File: src/rtl/hdr_parser_engine.sv
// Configurable header parser: walks a packet in word SRAM via per-header next-tag tables.
// Ports: cfg_* table writes, start/busy/done/err/hdr_cnt handshake, rd_hdr/rd_off query, sram_* read port.
module hdr_parser_engine #(
  parameter int NUM_HDRS  = 4,
  parameter int TBL_SIZE  = 4,
  parameter int SRAM_LAT  = 1,
  parameter int MAX_DEPTH = 8
) (
  input  logic        clk,
  input  logic        rst,
  input  logic        cfg_we,
  input  logic [1:0]  cfg_sel,
  input  logic [15:0] cfg_hdr,
  input  logic [7:0]  cfg_idx,
  input  logic [31:0] cfg_data,
  input  logic        start,
  input  logic [31:0] pkt_base,
  output logic        busy,
  output logic        done,
  output logic        err,
  output logic [7:0]  hdr_cnt,
  input  logic [15:0] rd_hdr,
  output logic [31:0] rd_off,
  output logic        sram_ce_o,
  output logic        sram_we_o,
  output logic [31:0] sram_addr_o,
  output logic [3:0]  sram_sel_o,
  output logic [31:0] sram_data_o,
  input  logic [31:0] sram_data_i
);
  localparam int IW = (NUM_HDRS > 1) ? $clog2(NUM_HDRS) : 1;
  localparam int TW = (TBL_SIZE > 1) ? $clog2(TBL_SIZE) : 1;
  localparam int LW = $clog2(SRAM_LAT + 1);
  localparam logic [15:0] NH16 = 16'(NUM_HDRS);
  localparam logic [7:0]  TS8  = 8'(TBL_SIZE);
  localparam logic [7:0]  MD8  = 8'(MAX_DEPTH);
  localparam logic [15:0] NO_NXT = 16'hFFFF;

  typedef enum logic [2:0] {
    S_IDLE, S_RD0, S_WAIT0, S_RD1,
    S_WAIT1, S_MATCH, S_DONE
  } state_t;

  state_t state, state_n;

  logic [31:0] hdr_len   [NUM_HDRS];
  logic [31:0] tag_start [NUM_HDRS];
  logic [1:0]  tag_len   [NUM_HDRS];
  logic [15:0] tbl_tag   [NUM_HDRS][TBL_SIZE];
  logic [15:0] tbl_nxt   [NUM_HDRS][TBL_SIZE];
  logic [31:0] offs      [NUM_HDRS];

  logic [IW-1:0] cur_id;
  logic [31:0]   cur_addr;
  logic [7:0]    count;
  logic          err_q;
  logic [31:0]   w0;
  logic [7:0]    w1_b;
  logic [LW-1:0] lat_cnt;

  logic [31:0] t;
  logic [1:0]  cur_tl;
  logic        lat_done;
  logic        straddle;
  logic [7:0]  b0, b1;
  logic [15:0] tag;
  logic        hit;
  logic [15:0] win_nxt;
  logic [1:0]  win_tl;
  logic [7:0]  count_n;
  logic        stop;

  assign cur_tl   = tag_len[cur_id];
  assign t        = cur_addr + tag_start[cur_id];
  assign lat_done = (lat_cnt == LW'(SRAM_LAT - 1));
  assign straddle = (cur_tl == 2'd2) && (t[1:0] == 2'd3);
  assign count_n  = count + 8'd1;

  // byte t and t+1; t+1 spills into the second word when t is the last byte
  always_comb begin
    b0 = w0[7:0];
    b1 = w1_b;
    unique case (t[1:0])
      2'd0: begin b0 = w0[31:24]; b1 = w0[23:16]; end
      2'd1: begin b0 = w0[23:16]; b1 = w0[15:8];  end
      2'd2: begin b0 = w0[15:8];  b1 = w0[7:0];   end
      default: ;
    endcase
  end

  always_comb begin
    tag = 16'h0;
    if (cur_tl == 2'd1) tag = {8'h0, b0};
    else if (cur_tl == 2'd2) tag = {b0, b1};
  end

  // descending scan so the lowest matching index wins
  always_comb begin
    hit     = 1'b0;
    win_nxt = NO_NXT;
    for (int e = TBL_SIZE - 1; e >= 0; e--) begin
      if (cur_tl != 2'd0 &&
          tbl_nxt[cur_id][e] != NO_NXT &&
          tbl_tag[cur_id][e] == tag) begin
        hit     = 1'b1;
        win_nxt = tbl_nxt[cur_id][e];
      end
    end
  end

  assign stop   = (win_nxt >= NH16) || (count_n >= MD8);
  assign win_tl = (win_nxt < NH16) ?
                  tag_len[win_nxt[IW-1:0]] : 2'd0;

  always_ff @(posedge clk or posedge rst) begin
    if (rst) state <= S_IDLE;
    else     state <= state_n;
  end

  always_comb begin
    state_n = state;
    unique case (state)
      S_IDLE:
        if (start)
          state_n = (tag_len[0] == 2'd0) ? S_MATCH : S_RD0;
      S_RD0: state_n = S_WAIT0;
      S_WAIT0:
        if (lat_done)
          state_n = straddle ? S_RD1 : S_MATCH;
      S_RD1: state_n = S_WAIT1;
      S_WAIT1:
        if (lat_done) state_n = S_MATCH;
      S_MATCH:
        if (!hit || stop)       state_n = S_DONE;
        else if (win_tl == 2'd0) state_n = S_MATCH;
        else                    state_n = S_RD0;
      S_DONE: state_n = S_IDLE;
      default: state_n = S_IDLE;
    endcase
  end

  always_ff @(posedge clk or posedge rst) begin
    if (rst) begin
      for (int h = 0; h < NUM_HDRS; h++) begin
        hdr_len[h]   <= '0;
        tag_start[h] <= '0;
        tag_len[h]   <= '0;
        offs[h]      <= 32'hFFFF_FFFF;
        for (int e = 0; e < TBL_SIZE; e++) begin
          tbl_tag[h][e] <= '0;
          tbl_nxt[h][e] <= NO_NXT;
        end
      end
      cur_id   <= '0;
      cur_addr <= '0;
      count    <= '0;
      err_q    <= 1'b0;
      w0       <= '0;
      w1_b     <= '0;
      lat_cnt  <= '0;
    end else begin
      if (cfg_we && !busy && cfg_hdr < NH16) begin
        unique case (cfg_sel)
          2'd0: hdr_len[cfg_hdr[IW-1:0]] <= cfg_data;
          2'd1: tag_start[cfg_hdr[IW-1:0]] <= cfg_data;
          2'd2: tag_len[cfg_hdr[IW-1:0]] <=
                  (cfg_data > 32'd2) ? 2'd2 : cfg_data[1:0];
          default:
            if (cfg_idx < TS8) begin
              tbl_tag[cfg_hdr[IW-1:0]][cfg_idx[TW-1:0]] <=
                cfg_data[31:16];
              tbl_nxt[cfg_hdr[IW-1:0]][cfg_idx[TW-1:0]] <=
                cfg_data[15:0];
            end
        endcase
      end
      unique case (state)
        S_IDLE:
          if (start) begin
            for (int h = 0; h < NUM_HDRS; h++)
              offs[h] <= 32'hFFFF_FFFF;
            cur_id   <= '0;
            cur_addr <= pkt_base;
            count    <= '0;
            err_q    <= 1'b0;
          end
        S_RD0, S_RD1: lat_cnt <= '0;
        S_WAIT0:
          if (lat_done) w0 <= sram_data_i;
          else lat_cnt <= lat_cnt + 1'b1;
        S_WAIT1:
          if (lat_done) w1_b <= sram_data_i[31:24];
          else lat_cnt <= lat_cnt + 1'b1;
        S_MATCH: begin
          offs[cur_id] <= cur_addr;
          count        <= count_n;
          cur_addr     <= cur_addr + hdr_len[cur_id];
          if (hit && stop) err_q <= 1'b1;
          if (hit && !stop) cur_id <= win_nxt[IW-1:0];
        end
        default: ;
      endcase
    end
  end

  assign busy    = (state != S_IDLE) && (state != S_DONE);
  assign done    = (state == S_DONE);
  assign err     = err_q;
  assign hdr_cnt = count;
  assign rd_off  = (rd_hdr < NH16) ?
                   offs[rd_hdr[IW-1:0]] : 32'hFFFF_FFFF;

  assign sram_ce_o   = (state == S_RD0) || (state == S_RD1);
  assign sram_we_o   = 1'b0;
  assign sram_sel_o  = sram_ce_o ? 4'hF : 4'h0;
  assign sram_data_o = '0;
  always_comb begin
    sram_addr_o = '0;
    if (state == S_RD0)
      sram_addr_o = {2'b00, t[31:2]};
    else if (state == S_RD1)
      sram_addr_o = {2'b00, t[31:2]} + 32'd1;
  end
endmodule

File: config.mk
export PLATFORM = asap7
export DESIGN_NAME = hdr_parser_engine
export DESIGN_NICKNAME = d
export VERILOG_FILES = /design/src/rtl/hdr_parser_engine.sv
export SDC_FILE = /design/constraint.sdc
export NUM_CORES = 2
export LEC_CHECK = 0
export BUFFER_PORTS_ARGS = -buffer_cell BUFx2_ASAP7_75t_R
export CORE_MARGIN = 2
export CORE_UTILIZATION = 54
export CORNER = BC
export DETAILED_ROUTE_END_ITERATION = 8
export PLACE_DENSITY = 0.73
export SLEW_MARGIN = 30
export SYNTH_ARGS = -nofsm -noshare
export SYNTH_HDL_FRONTEND = slang
export SYNTH_SLANG_ARGS = --single-unit
File: constraint.sdc
# times in ps, capacitances in fF
create_clock -name clk -period 4840 [get_ports clk]
set_clock_uncertainty 20 [all_clocks]
set_input_delay 968 -clock clk [delete_from_list [all_inputs] [get_ports clk]]
set_output_delay 968 -clock clk [all_outputs]
set_load 0.5 [all_outputs]
# Yosys cells after proc, flatten, opt, wreduce, memory -nomap -nowiden
# Cells that the tools add are included.
[word_totals]
input_bits = 142
register_bits = 991
output_inout_bits = 113
elab_cells = 232
[op_classes]
mux = 77
reduce_logical = 45
n_bitwise = 7
n_eq_ne = 27
n_addsub = 5
order_cmp = 15
[ops]
columns = ["operator", "count"]
rows = [
  ["256-bit bitwise mux", 2],
  ["128-bit bitwise mux", 3],
  ["32-bit two-way mux", 10],
  ["64-bit two-way mux", 5],
  ["64-bit binary-select mux with 2-bit select", 2],
  ["128-bit one-hot mux with 2 select lines", 1],
  ["32-bit binary-select mux with 2-bit select", 3],
  ["32-bit demux with 2-bit select", 2],
  ["64-bit demux with 2-bit select", 1],
  ["128-bit two-way mux", 1],
  ["16-bit two-way mux", 7],
  ["32-bit adder", 2],
  ["16-bit equality test", 4],
  ["16-bit inequality test, second input constant", 4],
  ["32-bit one-hot mux with 2 select lines", 1],
  ["31-bit two-way mux", 2],
  ["16-bit by 3-bit < comparator with 1-bit output, second input constant", 3],
  ["8-bit one-hot mux with 3 select lines", 2],
  ["16-bit demux with 2-bit select", 1],
  ["32-bit by 2-bit > comparator with 1-bit output, second input constant", 1],
  ["30-bit by 1-bit adder with 31-bit output, second input constant", 1],
  ["3-bit two-way mux", 7],
  ["2-bit two-way mux", 9],
  ["3-bit one-hot mux with 6 select lines", 1],
  ["other kinds (36)", 101],
]

# Depth between registers and ports, before layout
[logic_depth]
word_depth = 24
mapped_depth = 23
depth_no_buf = 20

# Worst setup path before layout
# No wires, ideal clock.
[synth_path]
path_kind = "input to output"
from = "input rd_hdr[1]"
to = "output rd_off[23]"
arrival_time_ps = 1093.2
cell_stages = 7
t_required_ps = 3852.0
n_path_buf = 3
setup_slack_ps = 2758.8
path_cell_list = "BUFx2 BUFx2 BUFx2 AND2x2 AO21x1 OA211x2 INVx1"
[synth_between]
elab_chain_cells = 5
word_cells_on_any_way = 6
cone_classes = "order compare: 1; mux: 4; bitwise: 1"
[synth_rtl]
columns = ["element", "line_no", "text"]
rows = [
  ["from (decl)", "22", "input logic [15:0] rd_hdr,"],
  ["branches (longest 4 deep; another with 16-bit by 3-bit < comparator with 1-bit output)", "--", ""],
  ["32-bit two-way mux (*)", "210", "assign rd_off = (rd_hdr < NH16) ?"],
  ["to (decl)", "23", "output logic [31:0] rd_off,"],
]
# Mark *: on every way between the ends. The select of a mux whose other input is x is not followed.

# Worst setup path in the final report
[layout_path]
from = "input rd_hdr[1]"
to = "output rd_off[6]"
# The elaborated chain is that of the path after synthesis.

==> Flow_metrics.wiki <==
{| class="wikitable"
! Metric !! Value
|-
| Area of the core || 1584 µm²
|-
| Ys async rst share || 100.0%
|-
| Max-slew violations || 0
|-
| Clock transition time at the flip-flop clock pins of the worst setup and hold paths || 14 ps
|-
| Worst-Margin Slew || 243.8 ps
|-
| Overall overflow remaining after global route || 0
|-
| Arrival @ worst endpoint || 1239 ps
|-
| Total Die Area || 1937 µm²
|-
| Instance count of the mapped netlist || 6,237
|-
| Cts-stage hold buffer count || 0
|-
| #FFs+latches synth || 990
|-
| Top FF cell, synth || DFFASRHQNx1_ASAP7_75t_R
|-
| Routed wire length per instance || 2.839 µm
|-
| Clock root cell || BUFx8_ASAP7_75t_R
|-
| Worst path bufs/invs || 4
|-
| Remaining design rule violation count || 0
|-
| Mapped Area || 864.5 µm²
|-
| Logic depth of the worst setup path including buffers || 6
|-
| Worst EP required || 3852 ps
|-
| Leakage || 596.3 nW
|-
| Buffer levels on the longest clock path || 3
|-
| Hold Path Cell Cnt || 1
|-
| Largest net degree at the start of global routing || 129
|-
| Final RePlAce weighted congestion || 0.6141
|-
| Global-route total usage across every layer || 12.66%
|-
| Final layout net count || 7,206
|-
| Final hold violation count || 0
|-
| F_max || 0.4489 GHz
|-
| Final WL || 21,220 µm
|-
| H-Tree Depth || 2
|-
| Top post-synthesis cells by area || DFFASRHQNx1_ASAP7_75t_R 43%, OA21x2_ASAP7_75t_R 11%, NAND2x1_ASAP7_75t_R 9.8%
|-
| Number of antenna repair diodes || 0
|-
| Placement Rows || 147
|-
| Hold Crit Class || flop to flop
|-
| Count of instances resized after the clock tree is built || 0
|-
| Unrepaired setup endpoints after global routing || no
|-
| Starting density of the core || 54.58%
|-
| Relative area change from synthesis to final layout || 7.472%
|-
| Most frequent cell after synthesis || DFFASRHQNx1_ASAP7_75t_R
|-
| Total clock buffers created by CTS || 52
|-
| Clock insertion delay at the later pin of the skew report || 88 ps
|-
| Pwr Density || 924.6 nW/µm²
|-
| Sequential fraction of the synthesis area || 43.41%
|-
| Max stage delay cell, worst path || INVx1_ASAP7_75t_R
|-
| Number of buffers inserted to repair setup after CTS || 0
|-
| DP HPWL || 13,840 µm
|-
| Min Tclk post-route || 2227 ps
|-
| Layout cell share with drive strength beyond 1 || 31.19%
|-
| Most used standard cells in the synthesized netlist || 990 x DFFASRHQNx1_ASAP7_75t_R, 967 x NAND2x1_ASAP7_75t_R, 927 x OA21x2_ASAP7_75t_R
|-
| Worst setup path class || input port to output port
|-
| Family with the most delay on the worst path || buffers and inverters
|-
| Number of iterations in the first detailed-routing pass || 6
|-
| Final setup violation count || 0
|-
| Number of clock sinks || 990
|-
| Period Utilization, post-route || 46.02%
|-
| Cell breakdown of the critical path || BUFx2 -> INVx1 -> AO21x1 -> OA211x2 -> INVx1 -> BUFx2
|-
| Synthesis Warnings || 1
|-
| Highest ir drop seen on vdd || 414.4 µV
|-
| Via count || 62,020
|-
| Overall power || 0.0008590 W
|-
| CP peak stage delay || 107 ps
|-
| Cell taking the most area after synthesis || DFFASRHQNx1_ASAP7_75t_R
|-
| Number of global-route vias before repair || 52,760
|-
| Endpoint type of the worst setup path || output port
|-
| Number of distinct library cells after synthesis || 55
|-
| CP startpoint kind || input port
|-
| Port Buf Inserts || 220
|-
| Summed negative setup slack over all endpoints || 0 ps
|-
| Worst reg2reg path depth || 19
|-
| DRT antenna net count || 0
|-
| Initial drt markers || 1,636
|-
| CTS tree || done
|-
| Post-Synthesis Mean Instance Area || 0.1386 µm²
|-
| Result of the run || complete, no violations
|-
| I/O Pins || 255
|-
| Number of vias per cell after detailed routing || 8.300
|-
| Max-cap check violation count || 0
|-
| Die height || 44.01 µm
|-
| Global-route wire length before repair || 31,600 µm
|-
| Fraction of post-synthesis cell area in the top cell type by area || 43.41%
|-
| Die Span X || 44.01 µm
|-
| Worst relative slew slack || 23.82%
|-
| Crit-path max FO || 49
|}
[layout by cell type, fill, tap and decap left out, types with 10 or more instances in the layout]
master	n
AND2x2_ASAP7_75t_R	175
AND3x1_ASAP7_75t_R	66
AND4x1_ASAP7_75t_R	50
AND5x1_ASAP7_75t_R	19
AO21x1_ASAP7_75t_R	540
AO221x1_ASAP7_75t_R	16
AO32x1_ASAP7_75t_R	19
AOI211x1_ASAP7_75t_R	10
AOI21x1_ASAP7_75t_R	37
AOI22x1_ASAP7_75t_R	136
BUFx16f_ASAP7_75t_R	62
BUFx2_ASAP7_75t_R	225
BUFx3_ASAP7_75t_R	51
BUFx6f_ASAP7_75t_R	17
BUFx8_ASAP7_75t_R	15
DFFASRHQNx1_ASAP7_75t_R	990
INVx1_ASAP7_75t_R	571
INVx3_ASAP7_75t_R	10
MAJx2_ASAP7_75t_R	44
NAND2x1_ASAP7_75t_R	959
NAND3x1_ASAP7_75t_R	12
NOR2x1_ASAP7_75t_R	198
NOR3x1_ASAP7_75t_R	14
OA211x2_ASAP7_75t_R	346
OA21x2_ASAP7_75t_R	927
OA22x2_ASAP7_75t_R	21
OAI21x1_ASAP7_75t_R	54
OAI22x1_ASAP7_75t_R	13
OR2x2_ASAP7_75t_R	83
OR3x1_ASAP7_75t_R	73
OR4x1_ASAP7_75t_R	53
OR5x1_ASAP7_75t_R	21
TIEHIx1_ASAP7_75t_R	990
TIELOx1_ASAP7_75t_R	34
XNOR2x2_ASAP7_75t_R	122
XOR2x2_ASAP7_75t_R	41
[state kept, by name, indices dropped and copies added, names as in the netlist]
name,count
cur_addr,32
cur_id,2
err,1
hdr_cnt,8
hdr_len,128
offs,128
state,3
tag_len,8
tag_start,128
tbl_nxt,256
tbl_tag,256
w0,32
w1_b,8
[where the power goes]
| group | internal (W) | leakage (nW) | switching (W) |
|---|---|---|---|
| logic | 0.000155 | 454 | 0.000169 |
| clock network | 0.000119 | 21.2 | 0.000113 |
| registers | 0.000269 | 121 | 0.0000333 |
| total | 0.000543 | 596 | 0.000315 |
[cell families after synthesis]
logic type,synth area share (%)
simple gates,18.29
buf+inv,7.755
compound gates,26.73
xor+xnor,3.085
other cells,0.01012
flops,43.41
fa+ha+maj,0.7151
[metrics by stage]
stage	area [µm²]	utilization (%)	worst slack [ps]	cells	hold slack, ps
2_1_floorplan	909.2	-	869.1	7259	17.37
3_3_place_gp	901.5	56.91	2627	7357	19.50
3_5_place_dp	902.4	56.98	2621	7362	19.94
4_1_cts	924.6	58.37	2622	7458	20.42
5_1_grt	929.1	58.66	2603	7472	21.08
6_report	929.1	58.66	2613	7472	20.35
[layer usage]
| metal | GRT usage (%) | vias up | wire length (µm) | share of wire [%] |
|---|---|---|---|---|
| M1 | - | 21600 | - | - |
| M2 | 30.88 | 35150 | 7370 | 35 |
| M3 | 26.10 | 4952 | 10500 | 49 |
| M4 | 3.066 | 313 | 2903 | 14 |
| M5 | 1.772 | 4 | 434 | 2.0 |
| M6 | 0 | 2 | 2 | 0.0094 |
| M7 | 0 | - | 9 | 0.042 |
[cell type report]
type,instances,area [µm²]
Tie cell,1024,44.79
Tap cell,368,10.73
Fill cell,8083,654.8
Sequential cell,990,375.3
Inverter,574,25.18
Timing Repair Buffer,305,28.26
Multi-Input combinational cell,4115,422.7
Clock inverter,21,2.129
Clock buffer,75,20.02
[worst register-to-register path: stages (launching register included)]
cell,delay [ps]
DFFASRHQNx1_ASAP7_75t_R,100
INVx1_ASAP7_75t_R,69
OAI21x1_ASAP7_75t_R,28
FAx1_ASAP7_75t_R,94
BUFx3_ASAP7_75t_R,27
INVx1_ASAP7_75t_R,20
NAND2x1_ASAP7_75t_R,17
OR4x1_ASAP7_75t_R,30
AND4x1_ASAP7_75t_R,13
AO33x2_ASAP7_75t_R,42
OA22x2_ASAP7_75t_R,38
XOR2x2_ASAP7_75t_R,34
AND5x1_ASAP7_75t_R,31
AND5x1_ASAP7_75t_R,38
AO21x1_ASAP7_75t_R,18
AO221x1_ASAP7_75t_R,29
AO31x2_ASAP7_75t_R,21
NAND2x1_ASAP7_75t_R,15
AO21x1_ASAP7_75t_R,23
OAI21x1_ASAP7_75t_R,8
[path summary, 6_finish.rpt]
| check | from | end | slack (ps) |
|---|---|---|---|
| worst min register to register | tbl_tag[66] | tbl_tag[66] | 20 |
| min in group asynchronous | rst | tag_start[71] | 884 |
| worst min-delay path | tbl_tag[66] | tbl_tag[66] | 20 |
| worst max-delay path | rd_hdr[1] | rd_off[6] | 2613 |
| max in group asynchronous | rst | tbl_nxt[235] | 3596 |
| worst max register to register | cur_addr[0] | cur_id[1] | 4107 |
No activity file was read; power rests on OpenSTA's default activity.
